## config.mk

```make
export PLATFORM = asap7
export DESIGN_NAME = econet_rx_deframer
export DESIGN_NICKNAME = d
export VERILOG_FILES = /design/src/rtl/econet_pkg.sv /design/src/rtl/econet_rx_deframer_bitclass.sv /design/src/rtl/econet_rx_deframer.sv
export SDC_FILE = /design/constraint.sdc
export NUM_CORES = 1
export LEC_CHECK = 0
export ABC_AREA = 1
export BUFFER_PORTS_ARGS = -buffer_cell BUFx2_ASAP7_75t_R
export CAP_MARGIN = 20
export CELL_PAD_IN_SITES_DETAIL_PLACEMENT = 1
export CELL_PAD_IN_SITES_GLOBAL_PLACEMENT = 2
export CORE_MARGIN = 1
export CORE_UTILIZATION = 43
export CORNER = TC
export CTS_CLUSTER_SIZE = 16
export DETAILED_ROUTE_END_ITERATION = 8
export GPL_TIMING_DRIVEN = 0
export PLACE_DENSITY = 0.93
export SYNTH_ARGS = -nofsm -noshare
export SYNTH_HDL_FRONTEND = slang
export SYNTH_HIERARCHICAL = 1
export SYNTH_MINIMUM_KEEP_SIZE = 0
export SYNTH_SLANG_ARGS = --single-unit
```

## constraint.sdc

```tcl
# times in ps, capacitances in fF
create_clock -name netclk -period 470 [get_ports netclk]
set_input_delay 47 -clock netclk [delete_from_list [all_inputs] [get_ports netclk]]
set_output_delay 47 -clock netclk [all_outputs]
set_load 10 [all_outputs]
```

## src/rtl/econet_pkg.sv

```systemverilog
// Shared Econet definitions: receiver state encoding, framing constants and
// the bit-serial CRC-16 step used by both the transmitter and the receiver.
package econet_pkg;

    typedef enum logic [1:0] {
        HUNT     = 2'd0,
        SYNC     = 2'd1,
        IN_FRAME = 2'd2
    } rx_state_t;

    localparam logic [7:0]  FLAG       = 8'h7E;
    localparam logic [15:0] CRC_PRESET = 16'hFFFF;
    localparam int unsigned CRC_TAP_A  = 5;
    localparam int unsigned CRC_TAP_B  = 12;

    // x^16+x^12+x^5+1, one bit per call, feedback from the top bit
    function automatic logic [15:0] crc16_step(input logic [15:0] crc, input logic b);
        logic        fb;
        logic [15:0] n;
        fb = b ^ crc[15];
        n = {crc[14:0], fb};
        n[CRC_TAP_A] = crc[CRC_TAP_A - 1] ^ fb;
        n[CRC_TAP_B] = crc[CRC_TAP_B - 1] ^ fb;
        return n;
    endfunction

endpackage

```

## src/rtl/econet_rx_deframer_bitclass.sv

```systemverilog
// Raw line bit classifier: consecutive-ones counter with flag, abort,
// stuffed-zero and idle detection.
module econet_rx_bitclass #(
    parameter int unsigned IDLE_ONES = 15
) (
    input  logic netclk,
    input  logic reset,
    input  logic rxdata,
    output logic append_valid,
    output logic append_bit,
    output logic flag_evt,
    output logic abort_evt,
    output logic line_idle
);
    localparam logic [4:0] IDLE_CNT = 5'(IDLE_ONES);

    logic [4:0] ones;
    logic [4:0] ones_inc;

    always_comb begin
        ones_inc     = (ones == 5'd31) ? ones : ones + 5'd1;
        append_bit   = rxdata;
        append_valid = rxdata ? (ones_inc <= 5'd5) : (ones < 5'd5);
        flag_evt     = !rxdata && (ones == 5'd6);
        abort_evt    = rxdata && (ones_inc == 5'd7);
    end

    always_ff @(posedge netclk or posedge reset) begin
        if (reset) begin
            ones      <= '0;
            line_idle <= 1'b0;
        end else if (rxdata) begin
            ones <= ones_inc;
            if (ones_inc == IDLE_CNT)
                line_idle <= 1'b1;
        end else begin
            ones      <= '0;
            line_idle <= 1'b0;
        end
    end

endmodule

```

## src/rtl/econet_rx_deframer.sv

```systemverilog
// Econet/HDLC receive deframer: lookahead and FCS delay lines in front of the
// CRC checker and LSB-first byte assembler, with HUNT/SYNC/IN_FRAME control.
module econet_rx_deframer
    import econet_pkg::*;
#(
    parameter int unsigned IDLE_ONES = 15
) (
    input  logic       netclk,
    input  logic       reset,
    input  logic       rxdata,
    output logic [7:0] data_out,
    output logic       data_valid,
    output logic       sof,
    output logic       frame_end,
    output logic       crc_ok,
    output logic       frame_abort,
    output logic       line_idle,
    output logic       in_frame
);
    logic append_valid, append_bit, flag_evt, abort_evt;

    econet_rx_bitclass #(.IDLE_ONES(IDLE_ONES)) u_bitclass (
        .netclk       (netclk),
        .reset        (reset),
        .rxdata       (rxdata),
        .append_valid (append_valid),
        .append_bit   (append_bit),
        .flag_evt     (flag_evt),
        .abort_evt    (abort_evt),
        .line_idle    (line_idle)
    );

    rx_state_t   state;
    logic [5:0]  la;
    logic [2:0]  la_cnt;
    logic [15:0] fcs;
    logic [4:0]  fcs_cnt;
    logic [15:0] crc;
    logic [7:0]  shreg;
    logic [2:0]  bit_cnt;
    logic        first_byte;
    logic        byte_seen;

    logic push, flush, la_full, fcs_full, la_out_valid, fcs_out_valid;

    always_comb begin
        push          = append_valid && (state != HUNT);
        flush         = flag_evt || (abort_evt && (state != HUNT));
        la_full       = (la_cnt == 3'd6);
        fcs_full      = (fcs_cnt == 5'd16);
        la_out_valid  = push && la_full;
        fcs_out_valid = la_out_valid && fcs_full;
    end

    assign in_frame = (state == IN_FRAME);

    always_ff @(posedge netclk or posedge reset) begin
        if (reset) begin
            state       <= HUNT;
            la          <= '0;
            la_cnt      <= '0;
            fcs         <= '0;
            fcs_cnt     <= '0;
            crc         <= CRC_PRESET;
            shreg       <= '0;
            bit_cnt     <= '0;
            first_byte  <= 1'b1;
            byte_seen   <= 1'b0;
            data_out    <= '0;
            data_valid  <= 1'b0;
            sof         <= 1'b0;
            frame_end   <= 1'b0;
            crc_ok      <= 1'b0;
            frame_abort <= 1'b0;
        end else begin
            data_valid  <= 1'b0;
            sof         <= 1'b0;
            frame_end   <= 1'b0;
            crc_ok      <= 1'b0;
            frame_abort <= 1'b0;

            if (flush) begin
                la_cnt     <= '0;
                fcs_cnt    <= '0;
                crc        <= CRC_PRESET;
                bit_cnt    <= '0;
                first_byte <= 1'b1;
                byte_seen  <= 1'b0;
            end else if (push) begin
                la <= {append_bit, la[5:1]};
                if (!la_full)
                    la_cnt <= la_cnt + 3'd1;
                if (la_out_valid) begin
                    fcs <= {la[0], fcs[15:1]};
                    if (!fcs_full)
                        fcs_cnt <= fcs_cnt + 5'd1;
                end
                // Only bits that have cleared both delay lines are payload
                if (fcs_out_valid) begin
                    crc     <= crc16_step(crc, fcs[0]);
                    shreg   <= {fcs[0], shreg[7:1]};
                    bit_cnt <= bit_cnt + 3'd1;
                    if (bit_cnt == 3'd7) begin
                        data_out   <= {fcs[0], shreg[7:1]};
                        data_valid <= 1'b1;
                        sof        <= first_byte;
                        first_byte <= 1'b0;
                        byte_seen  <= 1'b1;
                    end
                end
            end

            case (state)
                HUNT: begin
                    if (flag_evt)
                        state <= SYNC;
                end
                SYNC: begin
                    if (abort_evt)
                        state <= HUNT;
                    else if (push)
                        state <= IN_FRAME;
                end
                IN_FRAME: begin
                    if (abort_evt) begin
                        frame_abort <= 1'b1;
                        state       <= HUNT;
                    end else if (flag_evt) begin
                        if (fcs_full) begin
                            frame_end <= 1'b1;
                            crc_ok    <= (bit_cnt == 3'd0) && byte_seen && (fcs == ~crc);
                        end
                        state <= SYNC;
                    end
                end
                default: state <= HUNT;
            endcase
        end
    end

endmodule

```

After elaboration in Yosys (flattened, before gate mapping)

Cells that the tools add are included.

Input port bits: 3
Register bits after elaboration: 80

Mux-type cells: 49
Bitwise operators: 5
Reductions and logical operators: 25
Add/sub/neg operators: 4
Equal/unequal tests: 14
$lt $le $gt $ge: 2

Operator list:

| kind                                                                         | count |
|---|---|
| 16-bit two-way mux                                                           | 3 |
| 5-bit two-way mux                                                            | 6 |
| 1-bit two-way mux                                                            | 29 |
| 3-bit two-way mux                                                            | 6 |
| 16-bit equality test                                                         | 1 |
| 16-bit NOT                                                                   | 1 |
| 3-bit AND reduction                                                          | 4 |
| 5-bit by 1-bit adder with 5-bit output, second input constant                | 2 |
| 5-bit by 3-bit equality test with 1-bit output, second input constant        | 2 |
| 5-bit equality test, second input constant                                   | 2 |
| 2-bit nonzero test                                                           | 5 |
| 1-bit logical AND                                                            | 8 |
| 2-bit two-way mux                                                            | 4 |
| 3-bit by 1-bit adder with 3-bit output, second input constant                | 2 |
| 3-bit equality test, second input constant                                   | 2 |
| 2-bit one-hot mux with 3 select lines                                        | 1 |
| 2-bit AND reduction                                                          | 3 |
| 5-bit by 4-bit equality test with 1-bit output, second input constant        | 1 |
| 5-bit by 3-bit <= comparator with 1-bit output, second input constant        | 1 |
| 5-bit by 3-bit less-than comparator with 1-bit output, second input constant | 1 |
| 2-bit inequality test, second input constant                                 | 2 |
| 4-bit AND reduction                                                          | 1 |
| 3-bit zero test                                                              | 1 |
| 3-bit inequality test, second input constant                                 | 1 |
| other kinds (8)                                                              | 10 |

Logic depth before layout (Yosys ltp)

Gate-level depths: netlist of the first run.

Word-level depth: 10
Depth in mapped cells: 13

By module

The synthesis of the first run kept the hierarchy.

Modules (own cells, without submodules):

| module             | times used | cells an instance | seq. area each (sq um) | area each (sq um) |
|---|---|---|---|---|
| econet_rx_deframer | 1          | 351               | 27.673                 | 54.106 |
| econet_rx_bitclass | 1          | 44                | 2.274                  | 5.949 |

Worst setup path before layout of the first run

Ideal clock, no wire load.

Path kind: reg2reg
From: register u_bitclass.ones[1]
To: register crc[2]
Arrival: 374.0 ps
Clock period less this slack: 402.2 ps
Cell stages (with the launch flop): 14
Slack: 67.8 ps
Cells stage by stage: DFFASRHQNx1 > NOR2x2 > NAND2x2 > INVx4 > NAND2x2 > OAI21x1 > AOI21x1 > INVx1 > AOI21x1 > NAND2x2 > NOR2x1 > NOR2x2 > BUFx3 > AOI22x1

Longest elaborated chain between the ends: 9

RTL lines:

| element                                                                       | RTL line                          | source |
|---|---|---|
| from (decl)                                                                   | econet_rx_deframer_bitclass.sv:17 | `logic [4:0] ones;` |
| from (signal assigned)                                                        | econet_rx_deframer_bitclass.sv:33 | `ones <= ones_inc;` |
| 5-bit by 1-bit adder with 5-bit output or 5-bit equality test (tied branches) | econet_rx_deframer_bitclass.sv:21 | `ones_inc = (ones == 5'd31) ? ones : ones + 5'd1;` |
| 5-bit two-way mux                                                             | econet_rx_deframer_bitclass.sv:21 |  |
| 5-bit by 3-bit <= comparator with 1-bit output                                | econet_rx_deframer_bitclass.sv:23 | `append_valid = rxdata ? (ones_inc <= 5'd5) : (ones < 5'd5);` |
| 1-bit two-way mux *                                                           | econet_rx_deframer_bitclass.sv:23 |  |
| net append_valid                                                              | econet_rx_deframer.sv:20          | `logic append_valid, append_bit, flag_evt, abort_evt;` |
| 1-bit logical AND *                                                           | econet_rx_deframer.sv:47          | `push = append_valid && (state != HUNT);` |
| 1-bit logical AND                                                             | econet_rx_deframer.sv:51          | `la_out_valid = push && la_full;` |
| 1-bit logical AND                                                             | econet_rx_deframer.sv:52          | `fcs_out_valid = la_out_valid && fcs_full;` |
| 2-bit nonzero test (no source line)                                           | -                                 |  |
| 2-bit AND reduction (no source line) *                                        | -                                 |  |
| to (signal assigned)                                                          | econet_rx_deframer.sv:100         | `crc <= crc16_step(crc, fcs[0]);` |
| to (decl)                                                                     | econet_rx_deframer.sv:38          | `logic [15:0] crc;` |

The timed path passes the listed nets; every way through them passes the cells marked *.
A chain may end at the register's enable or synchronous reset.

Worst setup path after layout of the first run

From: register u_bitclass.ones[1]
To: register crc[6]

Same word-level chain as after synthesis.

==> results of run 1 <==
==> cells in the final DEF (no fill, tap or decap), types with 2 or more instances in the layout <==
master / count
OR3x1: 5
INVx3: 3
BUFx2: 23
BUFx4: 9
NAND3x1: 10
XOR2x2: 11
AND2x2: 10
AOI21x1: 8
AOI22x1: 18
AND5x1: 2
BUFx4f: 3
AO21x1: 20
NOR2x1: 33
DFFASRHQNx1: 79
NOR3x1: 6
AND3x1: 7
NOR2x2: 3
OAI21x1: 26
INVx1: 67
BUFx3: 4
OAI22x1: 9
NAND2x1: 44
NAND2x2: 5
TIEHIx1: 79
BUFx8: 5
OA21x2: 9
==> layout make-up <==
type                       instances  area (um^2)  share of cell area
buffer                            13         1.21              0.0173
clock buffer                      15         2.00              0.0286
clock inverter                     1       0.0729             0.00104
inverter                          70         3.16              0.0453
multi-input combinational        231         25.7               0.368
sequential                        79         29.9               0.429
tap                               86         2.51              0.0359
tie                               79         3.46              0.0495
timing repair buffer              19         1.75              0.0251
==> final timing paths <==
kind	to	slack [ps]
max	crc[6]$_DFFE_PP1P_	34
min	u_bitclass/ones[2]$_DFF_PP0_	8
max reg2reg	crc[6]$_DFFE_PP1P_	34
min reg2reg	bit_cnt[2]$_DFFE_PP0P_	55
max in group asynchronous	crc[0]$_DFFE_PP1P_	331
min in group netclk	u_bitclass/ones[4]$_DFF_PP0_	8
==> flip-flops by register name, summed over array words and instances (netlist names), 2 cells and up <==
| signal | flops |
|---|---|
| la | 6 |
| la_cnt | 3 |
| fcs | 16 |
| fcs_cnt | 5 |
| bit_cnt | 3 |
| u_bitclass/ones | 5 |
| state | 2 |
| data_out | 8 |
| crc | 16 |
| shreg | 7 |
==> power breakdown <==
part	internal (uW)	total [uW]	switching (uW)	leakage [uW]
clock network	79.4	146	66.6	0.00265
logic	70.9	163	91.8	0.0335
registers	204	238	34.0	0.0135
total	355	547	192	0.0497
==> layer usage <==
layer	GRT usage	up-vias
M1	-	1396
M2	0.153	2057
M3	0.146	100
M4	0.0161	25
M5	0.0222	0
M6	0	0
M7	0	-
==> through the flow <==
| step | hold slack (ps) | instance area (um^2) | worst slack [ps] | total power, uW |
|---|---|---|---|---|
| after floorplan | 38.5 | 63.4 | 67.8 | 386 |
| after global placement | 56.0 | 67.2 | 12.4 | 402 |
| after detailed placement | 56.3 | 67.6 | 32.0 | 406 |
| after CTS | 5.46 | 69.8 | 31.7 | 551 |
| after global routing | 4.12 | 69.8 | 11.2 | 568 |
| final | 7.95 | 69.8 | 33.6 | 547 |
==> worst register-to-register path: stages (launching register included) <==
cell and delay [ps]:
DFFASRHQNx1 85, NOR2x2 27, NAND2x2 26, INVx4 13, NAND2x2 14, OAI21x1 18, AOI21x1 23, INVx1 18
AOI21x1 27, NAND2x2 26, NOR2x1 38, NOR2x2 34, BUFx3 44, AOI22x1 25
==> cells in the mapped netlist (2+ instances only) <==
cell / count
OA21x2: 9
AOI22x1: 18
NOR2x1: 33
NOR2x2: 3
BUFx3: 4
DFFASRHQNx1: 79
AO21x1: 20
AND5x1: 2
NAND3x1: 10
AND2x2: 10
NAND2x1: 44
BUFx4f: 3
OAI21x1: 26
TIEHIx1: 2
NOR3x1: 6
AOI21x1: 8
BUFx2: 5
AND3x1: 7
INVx1: 68
OR3x1: 5
OAI22x1: 9
XOR2x2: 11
NAND2x2: 5
==> logic make-up after synthesis <==
group | after synthesis | share of synthesized area
AND/OR/NAND/NOR | 126 | 0.213
flip-flops | 79 | 0.499
other | 2 | 0.00146
XOR/XNOR | 12 | 0.0320
buffers and inverters | 83 | 0.0723
AO/OA/AOI/OAI | 93 | 0.183
==> timing repair <==
item                                   4_1_cts  5_1_grt
endpoints found under the hold margin        6        0
hold buffers                                 1        0
setup endpoints to repair                    0        0
gates resized for setup                      0        0
==> out/qor.txt, run 1 <==
library cells used by synthesis -> 31
arrival time worst endpoint -> 481 ps
GRT overflow -> 0
WP data required -> 514 ps
cell mode on critical path -> NAND2x2
GR Util All Layers -> 0.0691
CP Buf/Inv Count -> 3
root buffer cell -> BUFx4
DR WL/cell -> 1.70 um
Worst path depth -> 13
Max-cap violations -> 0
Layout Nets -> 505
Routed Antenna Nets -> 0
Post-DP HPWL -> 744 um
slowest CP cell -> DFFASRHQNx1
CP startpoint kind -> flip-flop
CP delay by family, top -> simple AND/OR/NAND/NOR gates
Area contributors post-synth -> DFFASRHQNx1 50%, NAND2x1 6.4%, OAI21x1 5.0%
number of global-route vias before repair -> 3582
critical path class -> flip-flop to flip-flop
worst r2r src -> u_bitclass/ones[1]$_DFF_PP0_
Seq cells post-synth -> 79
later-pin clock latency in the skew report -> 64 ps
register area share after synthesis -> 0.499
Via Count -> 3578
Finished Core Util -> 0.511
reg2reg path depth -> 13
final worst path period share -> 0.928
CTS Buffer Depth -> 2
placed cells -> 576
Cell Chain, Critical Path -> NOR2x2 > NAND2x2 > INVx4 > NAND2x2 > OAI21x1 > AOI21x1 > INVx1 > AOI21x1 > NAND2x2 > NOR2x1 > NOR2x2 > BUFx3 > AOI22x1
Leak -> 0.0497 uW
Top Ports -> 18
die height -> 13.8 um
status -> finished clean
Layout Skew -> 4.55 ps
DR pass1 iterations -> 3
CTS tree -> built
Port Buffers -> 17
final setup TNS -> 0 ps
Worst setup EP type -> flip-flop
first-pass GRT wire length -> 1710 um
largest net degree at the start of global routing -> 42
Clock Pin Slew Worst Setup and Hold Paths -> 24 ps
count of final hold-check violations -> 0
area of the core -> 137 um^2
antenna cells -> 0
warnings from Yosys -> 33
max layer used -> M5
Initial Util -> 0.439
M4 WL -> 46 um
H-tree depth -> 3
area grow syn2layout -> 16.2%
routability cong. -> 0.519
wire length on M2 -> 405 um
Hold WC Path Type -> input port to async pin
Post-Syn Area -> 60.1 um^2
final count of negative-setup-slack endpoints -> 0
ys flop type -> DFFASRHQNx1
Slew HR -> 0.638
Synth Area per Inst -> 0.152 um^2
Rows -> 43
Tightest Pin Transition -> 116 ps
Final Max Slew Viols -> 0
max incr delay on CP -> 85 ps
chip width -> 13.8 um
Vias/cell -> 6.03
total CTS buffers -> 9
routed wire length -> 1010 um
DR DRC count -> 0
initial DRC count -> 97
largest fanout on the critical path -> 10
Setup Fix Bufs, Post-CTS -> 0
Period minus WS final -> 436 ps
largest area contributor in the synthesized netlist -> DFFASRHQNx1
die area -> 191 um^2
Sink Count -> 79
RSZ-0062 raised after global routing -> no
Mapped Cells -> 395
Routed M3 length -> 534 um
Worst Setup SP -> u_bitclass/ones[1]$_DFF_PP0_
FILL cells -> 901
P per Cell Area -> 7840 nW/um^2
ratio of cells with drive above 1 in the final layout -> 0.181
Post-synth ARST share -> 1.00
Synth top area share -> 0.499
Fmax achieved -> 2.29 GHz
Cell Count, Final, Fillers Out -> 593
VDD IR-drop max -> 2290 uV
Power figures use the tool's default switching activity.
==> inputs of run 2 (changes only) <==
ABC_AREA = default   (was 1)
CORE_UTILIZATION = 44   (was 43)
GPL_ROUTABILITY_DRIVEN = 1   (was default)
SKIP_CTS_REPAIR_TIMING = 1   (was default)
==> run 2 against run 1 <==
  * Sequential share of layout area increased by 1.8 points
  * First-iteration DRC count decreased by 25%
  * Synthesized cell count decreased by 11%
  * Sequential cell count unchanged
  * Total power decreased by 8.3%
  * Global-route usage increased by 0.53 points
  * Via count increased by 1.5%
  * Critical path depth decreased by 4
  * Die area decreased by 5.5%
  * Worst hold slack got worse by 0.78 ps
==> out/qor.txt, run 2 <==
die height -> 13.4 um (-2.8%)
GR Util All Layers -> 0.0744 (+0.00531)
critical path class -> flip-flop to flip-flop
Tightest Pin Transition -> 129 ps (+13.3 ps)
Seq cells post-synth -> 79 (unchanged)
largest net degree at the start of global routing -> 30 (-29%)
count of final hold-check violations -> 0 (unchanged)
Sink Count -> 79 (unchanged)
PnR worst setup slack -> 107 ps (+73.8 ps)
Routed M3 length -> 525 um (-1.7%)
Worst Setup SP -> u_bitclass/ones[2]$_DFF_PP0_
Synth top cells by count -> 79 x DFFASRHQNx1, 40 x INVx1, 26 x AOI21x1, 26 x OA21x2, 24 x AND3x1
Post-DP HPWL -> 735 um (-1.2%)
Post-Syn Area -> 57.5 um^2 (-4.3%)
Leak -> 0.0521 uW (+5.0%)
wire length on M2 -> 402 um (-0.74%)
DR DRC count -> 0 (unchanged)
worst r2r dst -> crc[6]$_DFFE_PP1P_
worst r2r src -> u_bitclass/ones[2]$_DFF_PP0_
arrival time worst endpoint -> 406 ps (-75 ps)
CP delay by family, top -> buffers and inverters
later-pin clock latency in the skew report -> 64 ps (about the same)
Port Buffers -> 17 (unchanged)
Top Ports -> 18 (unchanged)
root buffer cell -> BUFx4
WP data required -> 513 ps (about the same)
RSZ-0062 raised after global routing -> no
status -> finished clean
Area contributors post-synth -> DFFASRHQNx1 52%, AOI21x1 5.3%, XOR2x2 4.7%
placed cells -> 532 (-7.6%)
M4 WL -> 60 um (+30%)
Post-synth ARST share -> 1.00 (unchanged)
library cells used by synthesis -> 34 (+9.7%)
warnings from Yosys -> 33 (unchanged)
chip width -> 13.4 um (-2.8%)
Top Registers -> crc: 16 flops, fcs: 16 flops, data_out: 8 flops
Clock Pin Slew Worst Setup and Hold Paths -> 23 ps (about the same)
Cell Count, Final, Fillers Out -> 549 (-7.4%)
reg2reg path depth -> 9 (-4)
largest fanout on the critical path -> 10 (unchanged)
Min Hold Slack -> 7.18 ps (-0.777 ps)
final setup TNS -> 0 ps (unchanged)
max incr delay on CP -> 82 ps (-2 ps)
register area share after synthesis -> 0.521 (+0.0224)
H-tree depth -> 3 (unchanged)
area grow syn2layout -> 16.6%
Layout Skew -> 4.29 ps (-0.261 ps)
cell mode on critical path -> BUFx12f
Cell Chain, Critical Path -> AO21x1 > AND3x1 > INVx1 > OR4x1 > BUFx6f > OA21x2 > BUFx12f > BUFx12f > AOI22x1
DR pass1 iterations -> 4 (+1)
largest area contributor in the synthesized netlist -> DFFASRHQNx1
final worst path period share -> 0.771 (-0.157)
slack of the worst reg-to-reg path -> 107 ps (+74 ps)
Fmax achieved -> 2.76 GHz (+20%)
Power Total -> 502 uW (-8.3%)
initial DRC count -> 73 (-25%)
VDD IR-drop max -> 2270 uV (-0.87%)
Synth Area per Inst -> 0.163 um^2 (+7.4%)
Vias/cell -> 6.62 (+9.7%)
first-pass GRT wire length -> 1710 um (about the same)
most frequent cells in the layout -> 79 x DFFASRHQNx1, 79 x TIEHIx1, 39 x INVx1, 28 x BUFx2
CTS Buffer Depth -> 2 (unchanged)
P per Cell Area -> 7490 nW/um^2 (-4.5%)
Critical Path Sink -> crc[6]$_DFFE_PP1P_
antenna cells -> 0 (unchanged)
Hold WC Path Type -> input port to flip-flop
Worst setup EP type -> flip-flop
GRT overflow -> 0 (unchanged)
Max-cap violations -> 0 (unchanged)
area of the core -> 129 um^2 (-5.5%)
Final Max Slew Viols -> 0 (unchanged)
die area -> 180 um^2 (-5.5%)
CP startpoint kind -> flip-flop
number of global-route vias before repair -> 3569 (-0.36%)
Via Count -> 3633 (+1.5%)
pre-CTS setup slack -> 109 ps (+76.8 ps)
Initial Util -> 0.445 (+0.00541)
Routed Antenna Nets -> 0 (unchanged)
routability cong. -> 0.520 (+0.15%)
CTS tree -> built
Rows -> 42 (-2.3%)
Worst path depth -> 9 (-4)
Slew HR -> 0.597 (-0.0415)
slowest CP cell -> DFFASRHQNx1
CP Buf/Inv Count -> 4 (+1)
ratio of cells with drive above 1 in the final layout -> 0.280 (+0.0981)
final count of negative-setup-slack endpoints -> 0 (unchanged)
routed wire length -> 1010 um (+0.50%)
Mapped Cells -> 352 (-11%)
ys flop type -> DFFASRHQNx1
DR WL/cell -> 1.84 um (+8.6%)
total CTS buffers -> 9 (unchanged)
Layout Nets -> 463 (-8.3%)
Period minus WS final -> 363 ps (-73.8 ps)
top-count cell post-synth -> DFFASRHQNx1
Synth top area share -> 0.521 (+0.0224)
[run 2: metal layers]
| metal | vias to the layer above | track usage | part of all wire |
|---|---|---|---|
| M1 | 1359 | - | - |
| M2 | 2130 | 0.171 | 0.40 |
| M3 | 126 | 0.149 | 0.52 |
| M4 | 18 | 0.0180 | 0.059 |
| M5 | 0 | 0.0269 | 0.024 |
| M6 | 0 | 0 | 0 |
| M7 | - | 0 | 0 |
[run 2: per-stage QoR]
stage | instance area, um^2 | utilization
2_1_floorplan | 60.8 | -
4_1_cts | 67.0 | 0.518
3_3_place_gp | 64.5 | 0.499
5_1_grt | 67.0 | 0.519
3_5_place_dp | 65.2 | 0.505
6_report | 67.0 | 0.519
[run 2: kinds of logic after synthesis]
kind of cell	Yosys count	synth area share
xor gates and xnor gates	21	0.0586
DFF	79	0.521
buffers and inverters	63	0.0741
other	2	0.00152
AOI/OAI and AO/OA	82	0.166
and+or+nand+nor	105	0.178
[run 2: layout make-up]
cell class / instances / area [um^2]
fillers: 834 / 62.2
flip-flops and latches: 79 / 29.9
multi-input cells: 208 / 23.2
tie cells: 79 / 3.46
plain buffers: 23 / 2.51
well taps: 84 / 2.45
repair buffers: 20 / 1.95
inverters: 40 / 1.76
clock buffers: 14 / 1.62
clock inverters: 2 / 0.146
[run 2: power breakdown]
group | switching [uW] | leakage, uW | total [uW] | internal (uW)
combinational | 77.4 | 0.0361 | 149 | 71.2
sequential | 30.3 | 0.0139 | 224 | 194
clock | 65.6 | 0.00215 | 129 | 63.2
total | 173 | 0.0521 | 502 | 329
[run 2: worst min-delay path by stage]
stage	from	to	slack, ps	depth (start not counted)
after floorplan	reset	u_bitclass/line_idle$_DFFE_PP0P_	39	1
after global placement	la[1]$_DFFE_PP0P_	la[0]$_DFFE_PP0P_	56	1
after detailed placement	la[1]$_DFFE_PP0P_	la[0]$_DFFE_PP0P_	58	1
after CTS	reset	u_bitclass/ones[3]$_DFF_PP0_	-13	2
after global routing	rxdata	u_bitclass/line_idle$_DFFE_PP0P_	1	2
final	rxdata	u_bitclass/line_idle$_DFFE_PP0P_	7	2
==> inputs of run 3 (changes only) <==
CORE_UTILIZATION = 40   (was 44)
PLACE_DENSITY = 0.9   (was 0.93)
clock period = 310 ps   (was 470 ps; I/O delays follow)
==> run 3 against run 2 <==
  * The run now ends with setup timing unresolved
  * Global-route usage down 0.39 points
  * Wire length up 12%
  * Fmax rose by 16%
  * Cell count up 7.8%
  * Via count up 6.8%
  * Count of clock-buffer cells in the layout rose by 1
  * Die area increased by 8.5%
  * Clock power increased by 67%
  * Clock skew is 0.50 ps lower
  * Design area is 8.3% higher
  * Worst hold slack lost 0.50 ps
  * First-iteration DRC count rose by 6.8%
==> out/qor.txt, run 3 (synthesized netlist as in run 2, its figures left out) <==
final count of negative-setup-slack endpoints -> 17 (+17)
Sink Count -> 79 (unchanged)
Hold WC Path Type -> input port to async pin
area grow syn2layout -> 26.3%
wire length on M2 -> 440 um (+9.5%)
Sequential Area -> 29.9 um^2 (unchanged)
CTS Buffer Depth -> 2 (unchanged)
Final Max Slew Viols -> 0 (unchanged)
Tightest Pin Transition -> 121 ps (-7.84 ps)
count of final hold-check violations -> 0 (unchanged)
Cell Count, Final, Fillers Out -> 592 (+7.8%)
Rows -> 44 (+4.8%)
Top Registers -> crc: 16 flops, fcs: 16 flops, data_out: 8 flops
Clock Pin Slew Worst Setup and Hold Paths -> 23 ps (about the same)
Initial Util -> 0.405 (-0.0394)
CTS tree -> built
failing checks -> setup timing
Worst setup EP type -> flip-flop
Max-cap violations -> 0 (unchanged)
largest fanout on the critical path -> 8 (-2)
P per Cell Area -> 11200 nW/um^2 (+50%)
Post-DP HPWL -> 753 um (+2.5%)
WP data required -> 357 ps (-156 ps)
first-pass GRT wire length -> 1750 um (+2.8%)
placed cells -> 536 (+0.75%)
routed wire length -> 1130 um (+12%)
initial DRC count -> 78 (+6.8%)
number of global-route vias before repair -> 3634 (+1.8%)
pre-CTS setup slack -> -27.0 ps (-136 ps)
later-pin clock latency in the skew report -> 64 ps (about the same)
Port Buffers -> 17 (unchanged)
slack of the worst reg-to-reg path -> -3 ps (-111 ps)
CP startpoint kind -> flip-flop
Period minus WS final -> 313 ps (-49.3 ps)
reg2reg path depth -> 6 (-3)
GRT overflow -> 0 (unchanged)
ratio of cells with drive above 1 in the final layout -> 0.345 (+0.0657)
antenna cells -> 0 (unchanged)
status -> finished with violations
die height -> 14.0 um (+4.1%)
total CTS buffers -> 9 (unchanged)
largest net degree at the start of global routing -> 32 (+6.7%)
worst r2r dst -> data_out[4]$_DFFE_PP0P_
RSZ-0062 raised after global routing -> yes
critical path class -> flip-flop to flip-flop
Routed M3 length -> 598 um (+14%)
PnR worst setup slack -> -3.23 ps (-111 ps)
Top Ports -> 18 (unchanged)
arrival time worst endpoint -> 361 ps (-45 ps)
root buffer cell -> BUFx4
worst r2r src -> u_bitclass/ones[2]$_DFF_PP0_
VDD IR-drop max -> 2880 uV (+27%)
routability cong. -> 0.509 (-2.0%)
Layout Nets -> 502 (+8.4%)
Min Hold Slack -> 6.68 ps (-0.499 ps)
Via Count -> 3879 (+6.8%)
M4 WL -> 69 um (+15%)
area of the multi-input gates -> 23.9 um^2 (+3.3%)
die area -> 196 um^2 (+8.5%)
Fmax achieved -> 3.19 GHz (+16%)
most frequent cells in the layout -> 79 x DFFASRHQNx1, 79 x TIEHIx1, 38 x INVx1, 28 x BUFx3, 27 x BUFx2
Power Total -> 816 uW (+63%)
Leak -> 0.0635 uW (+22%)
H-tree depth -> 3 (unchanged)
Vias/cell -> 6.55 (-0.98%)
GR Util All Layers -> 0.0704 (-0.00394)
final worst path period share -> 1.01 (+0.239)
Slew HR -> 0.621 (+0.0245)
DR pass1 iterations -> 2 (-2)
chip width -> 14.0 um (+4.1%)
DR DRC count -> 0 (unchanged)
FILL cells -> 903 (+8.3%)
area of the core -> 142 um^2 (+9.7%)
Routed Antenna Nets -> 0 (unchanged)
DR WL/cell -> 1.91 um (+3.6%)
Layout Skew -> 3.79 ps (-0.502 ps)
-- run 3: changes by cell type in the layout (fill, tap and decap cells not counted), moves of 2 or more --
cell    before  now
AND3x1      24   22
AND3x4       0    2
AND5x2       1    3
BUFx3        8   28
BUFx4f       1    3
BUFx6f       4   19
-- run 3: power by group --
part / switching (uW) / internal, uW / total [uW] / leakage, uW
Clock: 100 / 116 / 216 / 0.00255
Combinational: 127 / 133 / 260 / 0.0471
Sequential: 45.9 / 294 / 340 / 0.0139
-- run 3: how the worst max path moves through the flow --
| stage | slack [ps] | startpoint | end |
|---|---|---|---|
| after floorplan | -0.4 | u_bitclass/ones[0]$_DFF_PP0_ | crc[4]$_DFFE_PP1P_ |
| after global placement | -26 | u_bitclass/ones[2]$_DFF_PP0_ | shreg[4]$_DFFE_PP0P_ |
| after detailed placement | -27 | u_bitclass/ones[2]$_DFF_PP0_ | la[4]$_DFFE_PP0P_ |
| after CTS | -31 | u_bitclass/ones[2]$_DFF_PP0_ | shreg[3]$_DFFE_PP0P_ |
| after global routing | -13 | u_bitclass/ones[2]$_DFF_PP0_ | crc[6]$_DFFE_PP1P_ |
| final | -3 | u_bitclass/ones[2]$_DFF_PP0_ | data_out[4]$_DFFE_PP0P_ |
-- run 3: metal layers --
| metal | GRT usage | share of wire |
|---|---|---|
| M4 | 0.0184 | 0.061 |
| M2 | 0.159 | 0.39 |
| M7 | 0 | 0 |
| M3 | 0.145 | 0.53 |
| M6 | 0 | 0 |
| M5 | 0.0218 | 0.020 |
-- run 3: metrics by stage --
step	utilization	area [um^2]	setup TNS [ps]
global placement	0.458	64.9	-765
CTS	0.476	67.5	-954
detailed placement	0.462	65.5	-825
finish	0.512	72.6	-27.7
global route	0.512	72.6	-297
floorplan	-	61.1	-2.74
-- run 3: final cells by class --
type / instances / area share
Sequential cell: 79 / 0.412
Timing Repair Buffer: 58 / 0.0817
Inverter: 40 / 0.0249
Clock inverter: 1 / 0.00100
Tap cell: 88 / 0.0353
Clock buffer: 15 / 0.0265
Tie cell: 79 / 0.0476
Buffer: 23 / 0.0408
Multi-Input combinational cell: 209 / 0.330
-- run 3: critical path, stage by stage (launching register included) --
cell         delay [ps]
DFFASRHQNx1          78
NOR2x1               27
AND5x2               44
AOI21x1              37
BUFx3                32
AND5x2               49
OA21x2               27
